[config.mk]
export PLATFORM = ihp-sg13g2
export DESIGN_NAME = sum3_accumulator
export DESIGN_NICKNAME = d
export VERILOG_FILES = /design/src/rtl/sum3_accumulator.sv
export SDC_FILE = /design/constraint.sdc
export NUM_CORES = 1
export LEC_CHECK = 0
export BUFFER_PORTS_ARGS = -buffer_cell sg13g2_buf_2
export CAP_MARGIN = 20
export CORE_UTILIZATION = 60
export DETAILED_ROUTE_END_ITERATION = 12
export PLACE_DENSITY = 0.92
export SYNTH_ARGS = -nofsm -noshare
export SYNTH_HDL_FRONTEND = slang
export SYNTH_SLANG_ARGS = --single-unit
[constraint.sdc]
create_clock -name clk -period 2.8 [get_ports clk]
set_input_delay 0.56 -clock clk [delete_from_list [all_inputs] [get_ports clk]]
set_output_delay 0.56 -clock clk [all_outputs]
set_load 0.03 [all_outputs]
[src/rtl/sum3_accumulator.sv]
// ============================================================================
// Module   : sum3_accumulator
// Purpose  : Frames N_SAMPLES 10-bit sums into a total, a maximum and an
//            overflow flag, presented through a valid/ready handshake.
// Config   : define ACC_SAT_EN to clamp the accumulator on overflow
//            instead of wrapping.
// Revision : 1.0 - initial release
// ============================================================================
`default_nettype none

module sum3_accumulator #(
   parameter int N_SAMPLES = 8,   // 1..255
   parameter int ACC_W     = 13   // 10..32
) (
   input  logic             clk,
   input  logic             reset_n,
   input  logic             in_valid,
   output logic             in_ready,
   input  logic [9:0]       in_sum,
   output logic             out_valid,
   input  logic             out_ready,
   output logic [ACC_W-1:0] out_total,
   output logic [9:0]       out_max,
   output logic             out_ovf
);

   typedef enum logic [1:0] {
      S_IDLE  = 2'd0,
      S_ACCUM = 2'd1,
      S_DONE  = 2'd2
   } state_t;

   localparam logic [7:0] C_N = 8'(N_SAMPLES);
`ifdef ACC_SAT_EN
   localparam logic [ACC_W-1:0] C_ACC_MAX = '1;
`endif

   state_t           state_q;
   logic [ACC_W-1:0] acc_q, acc_d;
   logic [9:0]       max_q, max_d;
   logic [7:0]       cnt_q, cnt_d;
   logic             ovf_q, ovf_d;
   logic             in_ready_q;
   logic             out_valid_q;
   logic             w_accept;
   logic             w_last;
   logic [ACC_W:0]   w_sum;

   always_comb begin
      w_accept = in_valid & in_ready_q;
      // One extra bit so the carry out of the add marks an overflow.
      w_sum    = {1'b0, acc_q} + (ACC_W+1)'(in_sum);
      if (state_q == S_IDLE) begin
         acc_d = ACC_W'(in_sum);
         max_d = in_sum;
         cnt_d = 8'd1;
         ovf_d = 1'b0;
      end else begin
         ovf_d = ovf_q | w_sum[ACC_W];
`ifdef ACC_SAT_EN
         acc_d = ovf_d ? C_ACC_MAX : w_sum[ACC_W-1:0];
`else
         acc_d = w_sum[ACC_W-1:0];
`endif
         max_d = (in_sum >= max_q) ? in_sum : max_q;
         cnt_d = cnt_q + 8'd1;
      end
      w_last = (cnt_d == C_N);
   end

   always_ff @(posedge clk) begin
      if (!reset_n) begin
         state_q     <= S_IDLE;
         acc_q       <= '0;
         max_q       <= '0;
         cnt_q       <= '0;
         ovf_q       <= 1'b0;
         in_ready_q  <= 1'b1;
         out_valid_q <= 1'b0;
      end else begin
         case (state_q)
            S_IDLE, S_ACCUM: begin
               if (w_accept) begin
                  acc_q <= acc_d;
                  max_q <= max_d;
                  cnt_q <= cnt_d;
                  ovf_q <= ovf_d;
                  if (w_last) begin
                     state_q     <= S_DONE;
                     in_ready_q  <= 1'b0;
                     out_valid_q <= 1'b1;
                  end else begin
                     state_q <= S_ACCUM;
                  end
               end
            end
            S_DONE: begin
               if (out_ready) begin
                  state_q     <= S_IDLE;
                  in_ready_q  <= 1'b1;
                  out_valid_q <= 1'b0;
               end
            end
            default: begin
               state_q     <= S_IDLE;
               in_ready_q  <= 1'b1;
               out_valid_q <= 1'b0;
            end
         endcase
      end
   end

   // Accumulator state is frozen in DONE, so it serves directly as the result.
   assign in_ready  = in_ready_q;
   assign out_valid = out_valid_q;
   assign out_total = acc_q;
   assign out_max   = max_q;
   assign out_ovf   = ovf_q;

endmodule

`default_nettype wire

After elaboration in Yosys (flattened, before gate mapping)
Cells that the tools add are included.
{"block": "classes", "addsub": 2, "magnitude_cmp": 1, "eq_ne": 6, "n_mux": 17, "n_bitwise": 2, "reduce_logical": 7}
{"cell": "10-bit two-way mux", "n": 2}
{"cell": "13-bit by 10-bit adder with 14-bit output", "n": 1}
{"cell": "13-bit two-way mux", "n": 1}
{"cell": "10-bit >= comparator", "n": 1}
{"cell": "8-bit by 1-bit adder with 8-bit output (second input constant)", "n": 1}
{"cell": "8-bit by 4-bit equality test with 1-bit output (second input constant)", "n": 1}
{"cell": "8-bit two-way mux", "n": 1}
{"cell": "1-bit two-way mux", "n": 7}
{"cell": "2-bit two-way mux", "n": 3}
{"cell": "2-bit inequality test (second input constant)", "n": 3}
{"cell": "3-bit AND reduction", "n": 2}
{"cell": "1-bit case mux with 2 select lines", "n": 2}
{"cell": "2-bit case mux with 2 select lines", "n": 1}
{"cell": "2-bit AND reduction", "n": 2}
{"cell": "2-bit by 1-bit equality test with 1-bit output (second input constant)", "n": 1}
{"cell": "2-bit equality test (second input constant)", "n": 1}
{"cell": "2-bit logical NOT", "n": 1}
{"cell": "2-bit nonzero test", "n": 1}
{"cell": "2-bit OR reduction", "n": 1}
{"cell": "1-bit bitwise AND", "n": 1}
{"cell": "1-bit OR", "n": 1}
{"block": "totals", "ff_bits": 36, "input_bits": 14}

Depth between registers and ports, before layout
Gate-level depths: netlist of the first run.
{"block": "depth", "ltp_word": 6, "mapped_depth": 9}

Worst setup path before layout of the first run
Ideal clock, no wire load.
{"block": "synth_path", "kind": "in2reg", "from": "in in_sum[4]", "to": "reg acc_q[9] (netlist: out_total[9])", "arrival_ps": 1576, "t_required_ps": 2662, "slack_ps": 1086, "cell_stages": 8, "path_buffers": 1, "cell_sequence": "buf_4 > a22oi_1 > and2_1 > a221oi_1 > a21oi_1 > nor4_1 > mux2_1 > nor4_1"}
{"block": "synth_via", "elab_chain_cells": 2}
{"element": "start: declaration", "line": "19", "rtl": "input logic [9:0] in_sum,"}
{"element": "13-bit by 10-bit adder with 14-bit output", "line": "52", "rtl": "w_sum = {1'b0, acc_q} + (ACC_W+1)'(in_sum);"}
{"element": "13-bit two-way mux", "line": "53", "rtl": "if (state_q == S_IDLE) begin"}
{"element": "end signal: assignment", "line": "74", "rtl": "acc_q <= '0;"}
{"element": "end signal: assignment", "line": "84", "rtl": "acc_q <= acc_d;"}
{"element": "end: declaration", "line": "39", "rtl": "logic [ACC_W-1:0] acc_q, acc_d;"}
No other way between the ends.
A chain may end at the register's enable or synchronous reset.

Final worst setup path of the first run
{"block": "layout_path", "from": "in in_sum[4]", "to": "reg max_q[0] (netlist: out_max[0])"}
{"block": "layout_via", "elab_chain_cells": 3}
{"element": "10-bit >= comparator", "line": "65", "rtl": "max_d = (in_sum >= max_q) ? in_sum : max_q;"}
{"element": "2-bit nonzero test (no line)"}
{"element": "3-bit AND reduction (no line)"}
{"element": "end signal: assignment", "line": "85", "rtl": "max_q <= max_d;"}
{"element": "end: declaration", "line": "40", "rtl": "logic [9:0] max_q, max_d;"}
No other way between the ends.

==> run_results.csv, run 1 <==
group,metric,value,unit
outcome,status,"completed",
setup_path,worstPathCellList,"buf_2 -> buf_1 -> nor2b_1 -> a21oi_1 -> nor3_1 -> nor3_1 -> o21ai_1 -> buf_2 -> mux2_2 -> and2_1",
yosys,yosysWarnings,1,
sta,report.final.setup_viol,0,
setup_path,cp_max_fo,8,
setup_path,slowest_delay,0.39,ns
sta,tns,0,ns
yosys,syn_area,0.004590,sq mm
route,drtAntennaViolNets,0,
cells_and_area,multi_input_area,0.002533,sq mm
cts,htreeDepth,3,
cts,clk_pin_slew,0.04,ns
yosys,syn_inst,326,
grt,grt_overflow,0,
floorplanning,tap-cell-count,0,
setup_path,worstPathArrival,2.02,ns
grt,grt_pass1_wl,14.80,mm
cts,cts_setup_buffers,0,
cells_and_area,layout_commonest_cell,"buf_2",
sta,finalHoldViolCount,0,
cts,clk_path_buf_depth,2,
route,routed-via-count,2526,
yosys,synth_area_per_cell,14.08,sq um
setup_path,worst-setup-path-type,"in -> reg",
yosys,seq_area_frac_synth,0.3842,
cts,clkLatencyLatePin,0.23,ns
setup_path,cp-end-kind,"flop",
route,drt-initial-drc-count,265,
route,drc,0,
sta,drv_fanout,0,
power_and_ir_drop,powerDensity,220.9,mW/mm^2
cts,ctsHoldBuffers,0,
sta,worst_pin_slew,0.4807,ns
cells_and_area,final_nets,429,
sta,fmax,524.9,MHz
cts,clock-sinks,36,
min_path,hold_class,"reg -> reg",
yosys,ys_types,31,
sta,slew_viol_final,0,
job,maxCapViolCount,0,
cells_and_area,final_cell_mix,"buf_2, o21ai_1, dfrbpq_1, tiehi, nor2_1",
route,drt_pre_antenna_iters,4,
route,wl_per_cell,21.15,um
floorplanning,dieArea,0.01500,sq mm
placement,place_area,0.005171,sq mm
grt,grt_max_degree,9,
floorplanning,start_util,0.6354,
sta,relSlewSlack,0.8083,
setup_path,cp-start-kind,"primary input",
setup_path,required,2.91,ns
placement,portBuffers,39,
sta,hold_slack,0.3026,ns
route,viasPerCell,6.058,
cts,cts_resized,0,
cells_and_area,n_fill_cell,342,
floorplanning,ios,40,
floorplanning,die_h,122.5,um
setup_path,critPathSlowestCell,"o21ai_1",
cts,clockRootBuffer,"buf_4",
floorplanning,core,0.007225,sq mm
grt,antenna_found_initial,0,
floorplanning,fp-row-count,22,
sta,period_share,0.6804,
cells_and_area,area_delta_synth_final,15.97,%
grt,grt_usage,0.08427,
floorplanning,die_x,122.5,um
placement,hpwl,6.905,mm
placement,gp_congestion,0.4775,
cts,cts_tree,"built",
sta,fin_worst_skew,0.006152,ns
route,wl,8.818,mm
cells_and_area,diodes,0,
cells_and_area,design_area,0.005323,sq mm
sta,rsz0062_at_grt,"false",
cells_and_area,drive_gt1_frac,0.1271,
power_and_ir_drop,leakagePower,143.7,nW
grt,grt_pass1_vias,2493,
power_and_ir_drop,ir_drop,3038,uV
cts,cts_inserted_buffers,9,
yosys,synth-seq-cells,36,
cells_and_area,regArea,0.001764,sq mm
sta,min_period,1.905,ns
Yosys cell counts, drive strengths merged:
cell type | number | share of area
nor2 | 31 | 0.049
nand3 | 14 | 0.028
tiehi | 1 | 0.0016
inv | 18 | 0.021
a22oi | 12 | 0.028
a21oi | 23 | 0.045
or2 | 17 | 0.034
or3 | 2 | 0.0055
buf | 18 | 0.041
nand2b | 10 | 0.020
nand2 | 22 | 0.035
xor2 | 3 | 0.0095
mux2 | 15 | 0.060
dfrbpq | 36 | 0.38
and3 | 2 | 0.0055
a21o | 6 | 0.017
a221oi | 10 | 0.032
xnor2 | 4 | 0.013
nor4 | 8 | 0.019
o21ai | 38 | 0.075
nor3 | 11 | 0.023
nand3b | 1 | 0.0028
and4 | 3 | 0.0095
and2 | 12 | 0.024
nor2b | 9 | 0.018
per-stage QoR:
step | power, mW | std cells | utilization | setup WS (ns)
6_report | 1.176 | 417 | 0.7368 | 0.8949
5_1_grt | 1.224 | 417 | 0.7368 | 0.7922
4_1_cts | 1.181 | 417 | 0.7368 | 0.9360
3_5_place_dp | 0.9352 | 404 | 0.7157 | 0.7016
3_3_place_gp | 0.9288 | 404 | 0.7157 | 0.7583
2_1_floorplan | 0.8831 | 361 | - | 1.086
routing by layer:
metal,global-route usage,routed length (um),vias up
Metal2,0.2318,4540,1106
Metal5,0,0,-
Metal3,0.1188,3674,104
Metal4,0.001543,603,0
Metal1,-,-,1316
power by group:
group	internal, mW	switching [mW]	total (mW)
clock	0.122	0.124	0.246
combinational	0.0773	0.115	0.192
sequential	0.720	0.0184	0.738
final timing paths:
kind              cells past startpoint         end  startpoint  slack (ns)
setup / recovery                     10  out_max[0]   in_sum[4]        0.89
hold / removal                        2   out_valid   out_valid        0.30
hold reg to reg                       2   out_valid   out_valid        0.30
setup reg to reg                      8  out_max[0]  state_q[0]        1.12
area by class of cell:
type                            instances  area share
Clock buffer                            9     0.02454
Clock inverter                          4    0.004090
Inverter                               18     0.01840
Multi-Input combinational cell        253      0.4758
Sequential cell                        36      0.3313
Tie cell                               36     0.04908
Timing Repair Buffer                   61     0.09680
state kept, by name, indices dropped and copies added, names as in the netlist:
signal and cells:
out_total 13, out_max 10, cnt_q 8, state_q 2, in_ready 1, out_ovf 1
out_valid 1
kinds of logic (layout without fill, tap and decap cells):
logic type      count (synthesis)  in the layout  share of synthesized area
buf+inv                        36             92                    0.06246
xor+xnor                        7              7                    0.02214
mux                            15             15                    0.06008
other cells                     1             36                   0.001581
simple gates                  142            142                     0.2724
compound gates                 89             89                     0.1972
flops                          36             36                     0.3842
worst max-delay path, delay by kind of cell:
family                 cells  cell delay, ns
muxes                      1            0.19
and+or+nand+nor            4            0.33
buffers and inverters      3            0.43
AOI/OAI and AO/OA          2            0.49
No activity file was read; power rests on OpenSTA's default activity.
==> run 2, diff against run 1 <==
- CORE_UTILIZATION: 60 -> 53
- PLACE_DENSITY: 0.92 -> 0.86
- clock period: 2.8 -> 1.7 ns (I/O delays scaled with it)
==> run_results.csv, run 2 (same netlist as run 1, synthesis figures left out) <==
group,metric,value,unit
outcome,status,"completed",
cts,htreeDepth,3,
grt,grt_max_degree,9,
sta,report.final.setup_viol,0,
min_path,holdPathStages,2,
cells_and_area,n_fill_cell,457,
sta,rsz0062_at_grt,"false",
route,drt_pre_antenna_iters,4,
sta,fmax,630.9,MHz
sta,fin_worst_skew,0.004970,ns
sta,relSlewSlack,0.8732,
floorplanning,dieArea,0.01640,sq mm
sta,tns,0,ns
floorplanning,fp-row-count,24,
cts,cts_tree,"built",
cts,clk_path_buf_depth,2,
route,drc,0,
power_and_ir_drop,powerDensity,361.6,mW/mm^2
cts,clock-sinks,36,
route,viasPerCell,6.019,
setup_path,worstPathArrival,1.67,ns
setup_path,cp_common_cell,"nor4_1",
min_path,hold_path_end,"out_valid",
cells_and_area,diodes,0,
sta,drv_fanout,0,
setup_path,cp_top_family,"simple AND/OR/NAND/NOR gates",
placement,portBuffers,39,
grt,grt_usage,0.08245,
cells_and_area,final_cells,426,
route,drt-initial-drc-count,232,
cells_and_area,drive_gt1_frac,0.1244,
grt,grt_pass1_vias,2464,
power_and_ir_drop,leakagePower,211.2,nW
setup_path,worst-setup-path-type,"reg -> reg",
grt,grt_overflow,0,
floorplanning,tap-cell-count,0,
setup_path,cp-end-kind,"flop",
setup_path,r2r-end,"out_total[9]",
cts,clockRootBuffer,"buf_4",
grt,grt_pass1_wl,15.24,mm
placement,dp.cells,413,
cts,cts_inserted_buffers,9,
sta,finalHoldViolCount,0,
setup_path,regToRegSetupSlack,0.11,ns
min_path,hold_start,"out_valid",
cts,cts_setup_buffers,0,
cells_and_area,largest_reg_flops,13,
cells_and_area,regArea,0.001764,sq mm
sta,min_period,1.585,ns
setup_path,critPathSlowestCell,"nor4_1",
setup_path,cp-start-kind,"flop",
cells_and_area,layout_commonest_cell,"buf_2",
route,routed-via-count,2564,
min_path,hold_class,"reg -> reg",
route,wl,9.326,mm
grt,antenna_found_initial,0,
placement,gp_congestion,0.4721,
setup_path,r2r-start,"out_total[6]",
cells_and_area,final_nets,438,
cts,cts_resized,0,
sta,slew_viol_final,0,
setup_path,reg2reg_depth,8,
sta,worst_pin_slew,0.3180,ns
route,wl_per_cell,21.89,um
cts,clkLatencyLatePin,0.23,ns
setup_path,required,1.78,ns
setup_path,worstPathCellList,"buf_1 -> a22oi_1 -> o21ai_1 -> nand2b_1 -> a21oi_1 -> nor4_1 -> mux2_1 -> nor4_1",
cts,clk_pin_slew,0.04,ns
cells_and_area,final_cell_mix,"buf_2, o21ai_1, dfrbpq_1, tiehi, nor2_1",
floorplanning,ios,40,
floorplanning,die_x,128.1,um
sta,period_share,0.9324,
cts,ctsHoldBuffers,0,
floorplanning,start_util,0.5462,
cells_and_area,multi_input_area,0.002533,sq mm
floorplanning,die_h,128.1,um
placement,hpwl,7.289,mm
route,drtAntennaViolNets,0,
floorplanning,core,0.008404,sq mm
setup_path,slowest_delay,0.24,ns
setup_path,cp_max_fo,5,
power_and_ir_drop,ir_drop,2997,uV
setup_path,crit_buf_inv,1,
job,maxCapViolCount,0,
cells_and_area,area_delta_synth_final,17.39,%
[run 2: cell count changes in the layout (fill, tap and decap cells not counted)]
| cell | change |
|---|---|
| buf_1 | +9 |
[run 2: through the flow]
stage | instance area (sq um) | hold WS, ns | worst slack [ns] | utilization | total power [mW]
4_1_cts | 5389 | 0.3169 | 0.1390 | 0.6412 | 1.958
5_1_grt | 5389 | 0.3295 | 0.003029 | 0.6412 | 2.038
3_5_place_dp | 5236 | 0.3047 | 0.06053 | 0.6231 | 1.550
3_3_place_gp | 5236 | 0.2780 | 0.1200 | 0.6231 | 1.535
6_report | 5389 | 0.3121 | 0.1149 | 0.6412 | 1.949
2_1_floorplan | 4844 | 0.2929 | 0.2057 | - | 1.454
[run 2: how the worst max path moves through the flow]
stage	from	end	depth (start not counted)
4_1_cts	out_total[6]	out_total[9]	8
3_3_place_gp	in_sum[1]	out_total[9]	8
5_1_grt	out_total[6]	out_total[9]	8
2_1_floorplan	in_sum[4]	out_total[9]	8
6_report	out_total[6]	out_total[9]	8
3_5_place_dp	in_sum[1]	out_total[9]	8
[run 2: final cells by class]
type,instances,share of cell area
clock buffers,9,0.02424
clock inverters,4,0.004040
inverters,18,0.01818
multi-input cells,253,0.4700
flip-flops and latches,36,0.3273
tie cells,36,0.04848
repair buffers,70,0.1077
[run 2: worst register-to-register path, stage delays in order (launching register included)]
cell and delay, ns:
dfrbpq_1 0.23, buf_1 0.14, a22oi_1 0.08, o21ai_1 0.20, nand2b_1 0.13, a21oi_1 0.06, nor4_1 0.24, mux2_1 0.22
nor4_1 0.14
[run 2: layer usage]
layer | global-route usage | vias up | wire length [um]
Metal5 | 0 | - | 0
Metal4 | 0 | 0 | 660
Metal3 | 0.1144 | 112 | 3714
Metal2 | 0.2293 | 1110 | 4951
Metal1 | - | 1342 | -
[run 2: where the power goes]
group,total (mW),switching (mW),internal [mW]
Clock,0.408,0.207,0.201
Sequential,1.22,0.0305,1.19
Combinational,0.325,0.194,0.131
Total,1.95,0.432,1.52
